[src/rtl/ex_mem_flag_stage_pkg.sv]
// ex_mem_flag_stage_pkg: flag bit positions, branch condition codes and standard flag-write masks shared by EX-stage blocks
package ex_mem_flag_stage_pkg;
  localparam int FLAG_Z = 2;
  localparam int FLAG_V = 1;
  localparam int FLAG_N = 0;
  typedef enum logic [2:0] {
    CCC_NE     = 3'b000,
    CCC_EQ     = 3'b001,
    CCC_GT     = 3'b010,
    CCC_LT     = 3'b011,
    CCC_GE     = 3'b100,
    CCC_LE     = 3'b101,
    CCC_OV     = 3'b110,
    CCC_UNCOND = 3'b111
  } ccc_e;
  localparam logic [2:0] FWE_ALL  = 3'b111;
  localparam logic [2:0] FWE_Z    = 3'b100;
  localparam logic [2:0] FWE_NONE = 3'b000;
endpackage

[src/rtl/ex_mem_flag_stage_flag_reg.sv]
// flag_reg: 3-bit flag register, bits written only where en and we_mask are both set; sync active-high rst
module flag_reg (
  input  logic       clk,
  input  logic       rst,
  input  logic       en,
  input  logic [2:0] we_mask,
  input  logic [2:0] d,
  output logic [2:0] q
);
  logic [2:0] q_q;
  logic [2:0] q_d;
  always_comb q_d = en ? (we_mask & d) | (~we_mask & q_q) : q_q;
  always_ff @(posedge clk) q_q <= rst ? 3'b000 : q_d;
  assign q = q_q;
endmodule

[src/rtl/ex_mem_flag_stage.sv]
// ex_mem_flag_stage: EX/MEM pipeline register (rst>flush>stall>capture), masked FLAG register, branch evaluation, flag hazard
module ex_mem_flag_stage
  import ex_mem_flag_stage_pkg::*;
#(
  parameter int DW = 16,
  parameter int RW = 4
) (
  input  logic          clk,
  input  logic          rst,
  input  logic          ex_valid,
  input  logic [DW-1:0] ex_result,
  input  logic [2:0]    ex_flag,
  input  logic [2:0]    ex_flag_we,
  input  logic [RW-1:0] ex_rd,
  input  logic          ex_reg_we,
  input  logic          ex_mem_re,
  input  logic          ex_mem_we,
  input  logic [DW-1:0] ex_store_data,
  input  logic          stall,
  input  logic          flush,
  input  logic [2:0]    br_ccc,
  output logic          mem_valid,
  output logic [DW-1:0] mem_result,
  output logic [RW-1:0] mem_rd,
  output logic          mem_reg_we,
  output logic          mem_mem_re,
  output logic          mem_mem_we,
  output logic [DW-1:0] mem_store_data,
  output logic [2:0]    flag_q,
  output logic          br_taken,
  output logic          flag_hazard
);
  logic [3:0]    ctl_q, ctl_d;
  logic [DW-1:0] result_q, result_d, sd_q, sd_d;
  logic [RW-1:0] rd_q, rd_d;
  logic          hold;
  logic          z, v, n;
  logic [7:0]    cond;
  assign hold = flush | stall;
  always_comb begin
    ctl_d    = flush ? 4'b0000 : stall ? ctl_q : {4{ex_valid}} & {1'b1, ex_reg_we, ex_mem_re, ex_mem_we};
    result_d = hold ? result_q : ex_result;
    sd_d     = hold ? sd_q : ex_store_data;
    rd_d     = hold ? rd_q : ex_rd;
  end
  always_ff @(posedge clk) begin
    ctl_q    <= rst ? '0 : ctl_d;
    result_q <= rst ? '0 : result_d;
    sd_q     <= rst ? '0 : sd_d;
    rd_q     <= rst ? '0 : rd_d;
  end
  assign {mem_valid, mem_reg_we, mem_mem_re, mem_mem_we} = ctl_q;
  assign mem_result     = result_q;
  assign mem_store_data = sd_q;
  assign mem_rd         = rd_q;
  flag_reg u_flag_reg (
    .clk     (clk),
    .rst     (rst),
    .en      (ex_valid & ~hold),
    .we_mask (ex_flag_we),
    .d       (ex_flag),
    .q       (flag_q)
  );
  assign z = flag_q[FLAG_Z];
  assign v = flag_q[FLAG_V];
  assign n = flag_q[FLAG_N];
  always_comb begin
    cond            = '0;
    cond[CCC_NE]    = ~z;
    cond[CCC_EQ]    = z;
    cond[CCC_GT]    = ~z & ~n;
    cond[CCC_LT]    = n;
    cond[CCC_GE]    = z | (~z & ~n);
    cond[CCC_LE]    = n | z;
    cond[CCC_OV]    = v;
    cond[CCC_UNCOND] = 1'b1;
  end
  assign br_taken    = cond[br_ccc];
  assign flag_hazard = ex_valid & (|ex_flag_we);
endmodule

[config.mk]
export PLATFORM = ihp-sg13g2
export DESIGN_NAME = ex_mem_flag_stage
export DESIGN_NICKNAME = d
export VERILOG_FILES = /design/src/rtl/ex_mem_flag_stage_pkg.sv /design/src/rtl/ex_mem_flag_stage_flag_reg.sv /design/src/rtl/ex_mem_flag_stage.sv
export SDC_FILE = /design/constraint.sdc
export NUM_CORES = 1
export LEC_CHECK = 0
export ABC_AREA = 1
export BUFFER_PORTS_ARGS = -buffer_cell sg13g2_buf_2
export CAP_MARGIN = 20
export CORE_UTILIZATION = 35
export CTS_BUF_LIST = sg13g2_buf_2
export DETAILED_ROUTE_END_ITERATION = 8
export HOLD_SLACK_MARGIN = 0.15
export PLACE_DENSITY_LB_ADDON = 0.3
export SYNTH_ARGS = -nofsm -noshare
export SYNTH_HDL_FRONTEND = slang
export SYNTH_SLANG_ARGS = --single-unit
[constraint.sdc]
create_clock -name clk -period 0.8 [get_ports clk]
set_input_delay 0.04 -clock clk [delete_from_list [all_inputs] [get_ports clk]]
set_output_delay 0.04 -clock clk [all_outputs]
set_load 0.02 [all_outputs]
### After elaboration in Yosys (flattened, before gate mapping)

Cells that the tools add are included.

* register bits after elaboration: 43
* bits of input ports: 53
* logic and storage cells: 24

* bitwise logic cells: 14
* reduce and logical (&&, ||, !) cells: 2
* order comparisons: 1
* mux-type cells: 2

Operators with widths (count)
* bitwise AND 3 bit: 2
* bitwise AND 4 bit: 1
* less-than comparator 3 x 4 -> 1 bit (second input constant): 1
* bitwise AND 1 bit: 3
* binary-select mux 1 bit (select 3 bit): 1
* NOT 1 bit: 3
* NOT 3 bit: 1
* bitwise OR 1 bit: 3
* bitwise OR 3 bit: 1
* OR reduction 3 bit: 1
* OR reduction 2 bit: 1
* 2-to-1 mux 1 bit: 1

### Depth between registers and ports, before layout

Gate-level depths: netlist (run 1).

* depth in word-level cells: 5
* gate-level depth with buffers: 5
* gate-level depth less buffers: 5

### By module

From an unflattened synthesis (run 1), not the netlist that was laid out.

* cells, all modules: 218
* area total of the unflattened synthesis: 3741.2 µm²

By module, submodules not included
* ex_mem_flag_stage: area each 3396.4 µm², cells an instance 192, times used 1
* flag_reg: area each 344.7 µm², cells an instance 26, times used 1

### Worst setup path after synthesis (run 1)

Ideal clock, no wire load.

* path kind: register to output
* from: reg u_flag_reg.q_q[0], in the netlist u_flag_reg.q[0]
* to: out br_taken
* path buffers: 0
* data arrival time: 591 ps
* data required time: 760 ps
* stages on the path, launching flop included: 5
* path slack: 169 ps
* cells stage by stage: dfrbpq_1 > nor2_1 > xnor2_1 > nor2_1 > nor2_1

* longest elaborated chain between the ends: 5

Ends and longest elaborated chain
* start, declared: RTL line ex_mem_flag_stage_flag_reg.sv:10 `logic [2:0] q_q;`
* start signal, assigned: RTL line ex_mem_flag_stage_flag_reg.sv:13 `always_ff @(posedge clk) q_q <= rst ? 3'b000 : q_d;`
* NOT 1 bit: RTL line ex_mem_flag_stage.sv:71, ex_mem_flag_stage.sv:73
* bitwise AND 1 bit: RTL line ex_mem_flag_stage.sv:71, ex_mem_flag_stage.sv:73
* bitwise OR 1 bit: RTL line ex_mem_flag_stage.sv:73 `cond[CCC_GE] = z | (~z & ~n);`
* binary-select mux 1 bit (select 3 bit) *: RTL line ex_mem_flag_stage.sv:78 `assign br_taken = cond[br_ccc];`
* 2-to-1 mux 1 bit (implied by the code) *: RTL line ex_mem_flag_stage.sv:78
* end, declared: RTL line ex_mem_flag_stage.sv:30 `output logic br_taken,`

Every way passes the cells marked *; elsewhere a longest branch is shown, timed or not. The select of a mux whose other input is x is not followed.

### Worst setup path in the final report (run 1)

* from: reg u_flag_reg.q_q[2], in the netlist u_flag_reg.q[2]
* to: out br_taken

* longest elaborated chain between the ends: 5

Ends and longest elaborated chain (RTL line)
* NOT 1 bit: ex_mem_flag_stage.sv:69, ex_mem_flag_stage.sv:71, ex_mem_flag_stage.sv:73
* bitwise AND 1 bit: ex_mem_flag_stage.sv:71, ex_mem_flag_stage.sv:73
* bitwise OR 1 bit: ex_mem_flag_stage.sv:73
* binary-select mux 1 bit (select 3 bit) *: ex_mem_flag_stage.sv:78
* 2-to-1 mux 1 bit (implied by the code) *: ex_mem_flag_stage.sv:78

Marks and branches as above.

==> flow_metrics.py, run 1 <==
metrics = {
    "critical_path": {
        "cp.buffers_inverters": 1,
        "cp_slowest_stage_delay_ns": 0.21,
        "critPathTopFamily": "simple AND/OR/NAND/NOR gates",
        "cp_common_cell": "nor2_2",
        "crit_chain": "nor2_1 > nand2_1 > nand2_2 > nor2_2 > nor2_2 > buf_2",
        "cp-end-kind": "primary output",
        "crit_slowest_cell": "dfrbpq_2",
        "rr_worst_depth": 3,
        "startpoint_type": "flop",
        "crit_fanout": 3,
        "arrival_ns": 0.85,
        "path_class": "reg2out",
        "worstPathRequired_ns": 0.76,
        "worst-path-stages": 6,
    },
    "placed_design": {
        "gp_congestion": 0.511,
        "portBuffers": 97,
        "post-place-ws_ns": -0.175,
        "hpwl_um": 6530,
    },
    "detailed_routing": {
        "drt_iter0_drc": 110,
        "ant_nets": 0,
        "drtPass1Iterations": 4,
        "viasPerCell": 4.71,
        "wire_per_inst_um": 21.4,
        "metal2_length_um": 5530,
        "num_vias": 2057,
        "drc": 0,
        "wl_metal4_um": 254,
        "metal3_length_um": 3560,
        "drt-total-wl_um": 9340,
    },
    "final_layout": {
        "fillers": 509,
        "final_nets": 487,
        "drive_gt1_frac": 0.291,
        "n_antenna_cell": 0,
        "syn_to_final_growth_pct": 69.5,
        "postLayoutCoreUtil": 0.627,
    },
    "sta": {
        "tightest_slew_ns": 0.192,
        "setup_ws_ns": -0.0883,
        "period_share": 1.11,
        "drv_fanout": 0,
        "fmax_ghz": 1.13,
        "finalClockSkew_ns": 0,
        "finalSetupViolCount": 1,
        "finalCriticalPeriod_ns": 0.888,
        "slew_headroom": 0.923,
        "finalHoldViolations": 0,
        "rsz0062_at_grt": "true",
        "drv_slew": 0,
    },
    "global_routing": {
        "grt_pass1_vias": 2125,
        "grt_first_pass_wirelength_um": 14000,
        "antenna_found_initial": 0,
        "grt_max_degree": 9,
        "grt_overflow": 0,
        "track_usage": 0.0710,
    },
    "pwr": {
        "total_leakage_power_uw": 0.257,
        "clkPwrFrac": 0.159,
        "internal_power_uw": 3640,
        "power_density_nw_per_um2": 763,
        "sw_frac_of_total": 0.187,
        "p_total_uw": 4470,
        "pwr-share-seq": 0.687,
        "switching_power_uw": 837,
        "combinationalPowerShare": 0.154,
        "ir_drop_mv": 9.12,
    },
    "clock_tree": {
        "cts-root-buf": "buf_2",
        "clk_path_buf_depth": 2,
        "clkLatencyLatePin_ns": 0.25,
        "htree_levels": 3,
        "clk_pin_slew_worst_paths_ns": 0.07,
        "clkSinkCount": 43,
        "cts_tree": "done",
        "cts_buffers": 9,
    },
    "outcome": {
        "outcome": "finished with violations",
        "violations": "negative setup slack",
    },
    "die": {
        "core_area_um2": 9340,
        "fp.dieArea_um2": 18100,
        "n_tap_cell": 0,
        "placementRows": 25,
        "pin_count": 98,
        "die_h_um": 134,
        "die_w_um": 134,
        "start_util": 0.370,
    },
    "synthesis": {
        "synth_cells": 213,
        "syn_area_um2": 3460,
        "synth.distinct_cells": 17,
        "syn_avg_cell_area_um2": 16.2,
        "ys_warn_count": 1,
        "yosysSeqAreaShare": 0.609,
        "synth-seq-cells": 43,
    },
    "worst_hold_path": {
        "min_path_type": "in2reg",
        "whs_path_depth": 5,
    },
    "flow_run": {
        "drv_cap": 0,
    },
}
[worst register-to-register path, stage delays in order (launching register included)]
cell      delay, ns
dfrbpq_2       0.21
buf_1          0.09
nand2b_1       0.07
nor2b_1        0.09
[power groups by stage]
stage	clock, µW	combinational, µW	sequential (µW)
floorplan	0	173	3180
global placement	0	492	3120
detailed placement	0	500	3130
CTS	753	670	3070
global route	840	748	3070
finish	713	687	3070
[final cells by class]
cell class	instances	area, µm²	share of cell area
multi-input combinational	113	1040	0.178
clock inverter	5	27.2	0.00464
inverter	44	240	0.0409
tie	43	312	0.0532
sequential	43	2110	0.360
timing repair buffer	180	2050	0.349
clock buffer	9	81.6	0.0139
[cell usage in the layout (no fill, tap or decap)]
master	instances
buf_2	112
dlygate4sd3_1	55
inv_1	49
tiehi	43
dfrbpq_1	40
a21oi_1	38
o21ai_1	36
buf_1	18
nor2_1	7
nand2_1	6
nand2b_1	5
nor2_2	4
nand4_1	3
nand3_1	3
nor2b_1	3
a22oi_1	3
buf_8	3
dfrbpq_2	3
nand2_2	2
xnor2_1	1
a21oi_2	1
nor3_2	1
buf_4	1
[per-layer routing]
layer | track usage | part of all wire
Metal2 | 0.194 | 0.59
Metal3 | 0.0994 | 0.38
Metal4 | 0.00209 | 0.027
Metal5 | 0 | 0
[path summary, 6_finish.rpt]
| kind | startpoint | to | slack (ns) |
|---|---|---|---|
| max | u_flag_reg.q[2]$_SDFFE_PP0P_ | br_taken | -0.09 |
| min reg2reg | ctl_q[3]$_SDFFE_PP0N_ | ctl_q[3]$_SDFFE_PP0N_ | 0.33 |
| max reg2reg | u_flag_reg.q[2]$_SDFFE_PP0P_ | u_flag_reg.q[2]$_SDFFE_PP0P_ | 0.21 |
| min | stall | mem_store_data[14]$_SDFFE_PP0N_ | 0.18 |
[repair_timing]
item                       in CTS  in global routing
hold buffers                   55                  0
setup endpoints to repair       1                  2
setup buffers                   2                  0
resized for setup               5                  6
pin swaps                       0                  1
hold endpoints to repair       43                  0
[through the flow]
stage          area, µm²  instances  TNS [ns]  hold slack, ns
3_3_place_gp        4790        365         0           0.203
6_report            5860        437   -0.0883           0.184
3_5_place_dp        4800        366     -2.68           0.205
5_1_grt             5860        437    -0.171           0.161
4_1_cts             5840        437   -0.0821           0.163
2_1_floorplan       3760        255         0           0.139
[sequential cells by signal, summed over array words and instances (netlist names)]
register        flops
mem_result         16
mem_store_data     16
ctl_q               4
mem_rd              4
u_flag_reg.q        3
[cell families (layout without fill, tap and decap cells)]
group           after synthesis  count (layout)  synth area share
flops                        43              43             0.609
other cells                   1              43           0.00210
simple gates                 34              34            0.0818
compound gates               78              78             0.206
xor+xnor                      1               1           0.00420
buf+inv                      56             238            0.0965
[Yosys cell counts (all sizes together)]
cell type	n	share of area
dfrbpq	43	0.61
nor2	11	0.024
nand4	3	0.0094
xnor2	1	0.0042
a21oi	39	0.10
nand2b	5	0.013
inv	44	0.069
o21ai	36	0.094
tiehi	1	0.0021
buf	12	0.027
nand2	8	0.017
a22oi	3	0.0094
nor2b	3	0.0079
nor3	1	0.0026
nand3	3	0.0079
No activity file was read; power rests on OpenSTA's default activity.
==> run 2, diff against run 1 <==
- ABC_AREA: 1 -> default
==> run 2 against run 1 <==
Compared with the run above: the flow still finishes with violations (negative setup slack); critical path type unchanged; clock-buffer cell count did not move; clock power fell by 1%; global-route usage fell by 0.18 points; hold slack got worse by 0.0028 ns; combinational power fell by 15%; via count fell by 5.8%; largest power group unchanged; maximum frequency fell by 10%.
==> flow_metrics.py, run 2 <==
metrics = {
    "outcome": {
        "outcome": "finished with violations",
        "violations": "negative setup slack",
    },
    "final_layout": {
        "final_nets": 465,
        "drive_gt1_frac": 0.292,
        "final_common_cell": "buf_2",
        "final_cell_mix": "111 x buf_2, 73 x nand2_1, 51 x dlygate4sd3_1",
        "n_antenna_cell": 0,
        "syn_to_final_growth_pct": 65.5,
    },
    "critical_path": {
        "cp_slowest_stage_delay_ns": 0.22,
        "rr_worst_depth": 4,
        "rr_endpoint": "u_flag_reg.q[0]$_SDFFE_PP0P_",
        "worstPathRequired_ns": 0.76,
        "cp-end-kind": "primary output",
        "startpoint_type": "flop",
        "r2r_start": "u_flag_reg.q[0]$_SDFFE_PP0P_",
        "rrSetupSlack_ns": 0.13,
        "path_class": "reg2out",
        "crit_fanout": 4,
        "crit_chain": "nand2_2 > mux2_1 > a21oi_2 > a221oi_1 > buf_2",
        "crit_slowest_cell": "dfrbpq_2",
        "arrival_ns": 0.95,
    },
    "synthesis": {
        "ys_top_cells_by_area": "dfrbpq_1 61%, nand2_1 16%, a21oi_1 10%",
        "ys_warn_count": 1,
        "syn_area_um2": 3440,
        "synthTopCellsByCount": "74 x nand2_1, 43 x dfrbpq_1, 38 x a21oi_1, 8 x nor2b_1, 7 x buf_2",
        "synth_cells": 200,
        "yosysMostFrequentCell": "nand2_1",
        "yosys.area.top_type": "dfrbpq_1",
        "synth-seq-cells": 43,
        "synth.distinct_cells": 19,
        "syn_avg_cell_area_um2": 17.2,
        "yosysSeqAreaShare": 0.612,
        "synthFlopType": "dfrbpq_1",
        "synth_top_area_frac": 0.612,
    },
    "die": {
        "n_tap_cell": 0,
        "fp.dieArea_um2": 18000,
        "start_util": 0.369,
        "die_h_um": 134,
        "placementRows": 25,
        "die_w_um": 134,
        "core_area_um2": 9340,
        "pin_count": 98,
    },
    "worst_hold_path": {
        "min_to": "u_flag_reg.q[2]$_SDFFE_PP0P_",
        "whs_path_depth": 5,
        "min_path_type": "in2reg",
        "min_from": "stall",
    },
    "clock_tree": {
        "cts_tree": "done",
        "cts-root-buf": "buf_2",
        "clk_path_buf_depth": 2,
        "clkSinkCount": 43,
        "clkLatencyLatePin_ns": 0.24,
        "clk_pin_slew_worst_paths_ns": 0.07,
        "htree_levels": 3,
        "cts_buffers": 9,
    },
    "global_routing": {
        "grt_first_pass_wirelength_um": 13600,
        "use_metal2": 0.181,
        "grt_max_degree": 9,
        "grtUsagemetal4": 0,
        "use_metal3": 0.105,
        "grt_pass1_vias": 2043,
        "grt_overflow": 0,
        "grt.busiest_layer": "Metal2",
        "track_usage": 0.0692,
        "antenna_found_initial": 0,
    },
    "pwr": {
        "ir_drop_mv": 11.4,
        "p_total_uw": 4300,
        "total_leakage_power_uw": 0.263,
        "power_density_nw_per_um2": 754,
    },
    "sta": {
        "drv_slew": 0,
        "finalHoldViolations": 0,
        "finalSetupViolCount": 1,
        "fmax_ghz": 1.01,
        "slew_headroom": 0.926,
        "finalClockSkew_ns": 0,
        "tightest_slew_ns": 0.186,
        "whs_ns": 0.181,
        "rsz0062_at_grt": "true",
        "period_share": 1.24,
        "finalCriticalPeriod_ns": 0.989,
        "setup_ws_ns": -0.189,
        "drv_fanout": 0,
    },
    "detailed_routing": {
        "wl_metal4_um": 176,
        "metal2_length_um": 5010,
        "ant_nets": 0,
        "drt_iter0_drc": 111,
        "drt-total-wl_um": 9070,
        "num_vias": 1938,
        "drc": 0,
        "metal3_length_um": 3880,
        "viasPerCell": 4.67,
        "wire_per_inst_um": 21.8,
        "drtPass1Iterations": 4,
    },
    "placed_design": {
        "hpwl_um": 6500,
        "portBuffers": 97,
        "gp_congestion": 0.510,
    },
    "flow_run": {
        "drv_cap": 0,
    },
}
-- run 2: cell types whose count changed in the layout (fill, tap and decap cells not counted), moves of 6 or more --
cell,previous run,this run
o21ai_1,36,2
nand2_1,6,73
nor2_1,7,1
inv_1,49,6
-- run 2: critical path, delay by kind of cell, from the launching register on --
kind | cells | cell delay, ns
and+or+nand+nor | 1 | 0.05
buffers and inverters | 1 | 0.14
muxes | 1 | 0.14
AOI/OAI and AO/OA | 2 | 0.15
DFF | 1 | 0.22
-- run 2: area by class of cell --
type	count	area, µm²
Tie cell	43	312
Multi-Input combinational cell	142	1220
Clock inverter	5	27.2
Timing Repair Buffer	172	1940
Clock buffer	9	81.6
Fill cell	511	3650
Sequential cell	43	2110
Inverter	1	5.44
-- run 2: how the worst max path moves through the flow --
stage | endpoint | slack, ns | from | cells past startpoint
2_1_floorplan | br_taken | 0.02 | u_flag_reg.q[0]$_SDFFE_PP0P_ | 4
3_3_place_gp | mem_result[11]$_SDFFE_PP0N_ | 0.03 | flush | 6
3_5_place_dp | mem_store_data[6]$_SDFFE_PP0N_ | -0.02 | flush | 6
4_1_cts | br_taken | -0.19 | u_flag_reg.q[0]$_SDFFE_PP0P_ | 5
5_1_grt | br_taken | -0.29 | u_flag_reg.q[0]$_SDFFE_PP0P_ | 5
6_report | br_taken | -0.19 | u_flag_reg.q[0]$_SDFFE_PP0P_ | 5
-- run 2: cells by family after synthesis --
group | after synthesis | synth area share
DFF | 43 | 0.612
other | 1 | 0.00211
AOI/OAI and AO/OA | 44 | 0.119
buffers and inverters | 14 | 0.0374
and+or+nand+nor | 94 | 0.209
muxes | 4 | 0.0211
-- run 2: repair_timing --
item | in CTS | in global routing
hold endpoints to repair | 43 | 1
setup buffers | 1 | 1
hold buffers | 50 | 1
pin swaps | 0 | 2
cloned | 0 | 0
resized for setup | 3 | 3
endpoints found under the setup margin | 1 | 7
-- run 2: per-layer routing --
metal	share of wire	up-vias
Metal1	-	1074
Metal2	0.55	838
Metal3	0.43	26
Metal4	0.019	0
Metal5	0	-
-- run 2: stage by stage --
step           std cells  setup TNS, ns  worst slack, ns   util  area (µm²)
2_1_floorplan        242              0           0.0184      -        3750
3_3_place_gp         347              0           0.0297  0.504        4710
3_5_place_dp         349        -0.0671          -0.0191  0.506        4730
4_1_cts              414         -0.209           -0.193  0.607        5670
5_1_grt              415         -0.286           -0.286  0.610        5700
6_report             415         -0.189           -0.189  0.610        5700
-- run 2: where the power goes --
group          switching [µW]  internal, µW
Sequential               26.2          2990
Clock                     463           241
Combinational             261           321
==> run 3, diff against run 2 <==
- CELL_PAD_IN_SITES_DETAIL_PLACEMENT: default -> 1
- CELL_PAD_IN_SITES_GLOBAL_PLACEMENT: default -> 2
- CORE_UTILIZATION: 35 -> 30
==> run 3 against run 2 <==
Compared with the run above: the flow still finishes with violations (negative setup slack); clock power up 4.5%; critical path depth is the same; maximum frequency is 0.69% lower; sequential share of layout area decreased by 0.98 points; final cell count rose by 1.9%; hold slack worse by 0.012 ns; critical path type unchanged; highest routed layer unchanged.
==> flow_metrics.py, run 3 (synthesis results as in run 2) <==
metrics = {
    "sta": {
        "rsz0062_at_grt": "true",
        "finalSetupViolCount": 2,
        "drv_fanout": 0,
        "whs_ns": 0.169,
        "finalCriticalPeriod_ns": 0.996,
        "finalClockSkew_ns": 0,
        "period_share": 1.24,
        "fmax_ghz": 1.00,
        "setup_ws_ns": -0.196,
        "finalHoldViolations": 0,
        "tightest_slew_ns": 0.171,
        "drv_slew": 0,
        "slew_headroom": 0.932,
    },
    "die": {
        "placementRows": 27,
        "n_tap_cell": 0,
        "pin_count": 98,
        "core_area_um2": 10900,
        "fp.dieArea_um2": 20200,
        "start_util": 0.317,
        "die_w_um": 142,
        "die_h_um": 142,
    },
    "placed_design": {
        "dp.cells": 352,
        "hpwl_um": 6990,
        "gp_congestion": 0.529,
        "portBuffers": 97,
    },
    "critical_path": {
        "critPathTopFamily": "flip-flops",
        "cp_slowest_stage_delay_ns": 0.21,
        "arrival_ns": 0.96,
        "rr_endpoint": "u_flag_reg.q[2]$_SDFFE_PP0P_",
        "rr_worst_depth": 3,
        "r2r_start": "u_flag_reg.q[2]$_SDFFE_PP0P_",
        "worstPathRequired_ns": 0.76,
        "cp-end-kind": "primary output",
        "cp.buffers_inverters": 1,
        "crit_slowest_cell": "dfrbpq_2",
        "path_class": "reg2out",
        "rrSetupSlack_ns": 0.18,
        "crit_chain": "nand2_2 > mux2_1 > a21oi_2 > a221oi_1 > buf_2",
        "startpoint_type": "flop",
        "crit_fanout": 3,
    },
    "clock_tree": {
        "cts_buffers": 9,
        "clkLatencyLatePin_ns": 0.26,
        "cts-root-buf": "buf_2",
        "htree_levels": 3,
        "clk_path_buf_depth": 2,
        "clk_pin_slew_worst_paths_ns": 0.08,
        "clkSinkCount": 43,
        "cts_tree": "done",
    },
    "final_layout": {
        "drive_gt1_frac": 0.296,
        "final_nets": 473,
        "n_antenna_cell": 0,
        "final_cell_mix": "110 x buf_2, 73 x nand2_1, 56 x dlygate4sd3_1",
        "stdcell_count": 423,
        "final_common_cell": "buf_2",
        "syn_to_final_growth_pct": 70.1,
    },
    "detailed_routing": {
        "ant_nets": 0,
        "wire_per_inst_um": 23.3,
        "drt-total-wl_um": 9860,
        "drtPass1Iterations": 4,
        "drt_iter0_drc": 74,
        "num_vias": 1952,
        "viasPerCell": 4.61,
        "drc": 0,
    },
    "outcome": {
        "violations": "negative setup slack",
        "outcome": "finished with violations",
    },
    "pwr": {
        "total_leakage_power_uw": 0.316,
        "ir_drop_mv": 4.48,
        "power_density_nw_per_um2": 745,
        "p_total_uw": 4370,
    },
    "worst_hold_path": {
        "whs_path_depth": 6,
        "min_to": "mem_store_data[14]$_SDFFE_PP0N_",
        "min_from": "flush",
        "min_path_type": "in2reg",
    },
    "global_routing": {
        "grt_pass1_vias": 2243,
        "antenna_found_initial": 0,
        "grt_first_pass_wirelength_um": 14900,
        "grt_max_degree": 9,
        "track_usage": 0.0674,
        "grt_overflow": 0,
    },
    "flow_run": {
        "drv_cap": 0,
    },
}
[run 3: how the worst max path moves through the flow]
stage | from | end | slack, ns | depth (start not counted)
finish | u_flag_reg.q[0]$_SDFFE_PP0P_ | br_taken | -0.20 | 5
global route | u_flag_reg.q[0]$_SDFFE_PP0P_ | br_taken | -0.29 | 5
CTS | u_flag_reg.q[0]$_SDFFE_PP0P_ | br_taken | -0.18 | 5
detailed placement | stall | mem_store_data[0]$_SDFFE_PP0N_ | 0.04 | 6
global placement | stall | mem_store_data[15]$_SDFFE_PP0N_ | 0.06 | 6
floorplan | u_flag_reg.q[0]$_SDFFE_PP0P_ | br_taken | 0.02 | 4
[run 3: final cells by class]
cell class                 count  area [µm²]
clock buffer                   9        81.6
clock inverter                 5        27.2
fill                         755        5020
inverter                       1        5.44
multi-input combinational    142        1220
sequential                    43        2110
tie                           43         312
timing repair buffer         180        2100
[run 3: repair_timing]
action                                 in CTS  in global routing
setup buffers                               0                  1
endpoints found under the hold margin      43                  2
setup endpoints to repair                   1                  7
resized for setup                           2                  5
hold buffers                               55                  2
pin swaps                                   1                  1
[run 3: stage by stage]
step                      setup slack, ns  utilization  setup TNS (ns)  instance area, µm²
after floorplan                    0.0184            -               0                3750
after global placement             0.0627        0.441               0                4800
after detailed placement           0.0398        0.441               0                4800
after CTS                          -0.185        0.534          -0.185                5810
after global routing               -0.295        0.539          -0.296                5860
final                              -0.196        0.539          -0.203                5860
[run 3: report_power, final]
| part | total [µW] | internal, µW | switching [µW] |
|---|---|---|---|
| Combinational | 618 | 349 | 269 |
| Clock | 737 | 242 | 495 |
| Sequential | 3010 | 2980 | 26.8 |
[run 3: per-layer routing]
metal   global-route usage  wire length [µm]
Metal2               0.170              5610
Metal3               0.107              4230
Metal4                   0                13
Metal5                   0                 0
[run 3: worst min-delay path: cells and delay by family]
family | cells | cell delay, ns
buffers and inverters | 3 | 0.21
and+or+nand+nor | 2 | 0.09
AOI/OAI and AO/OA | 1 | 0.05
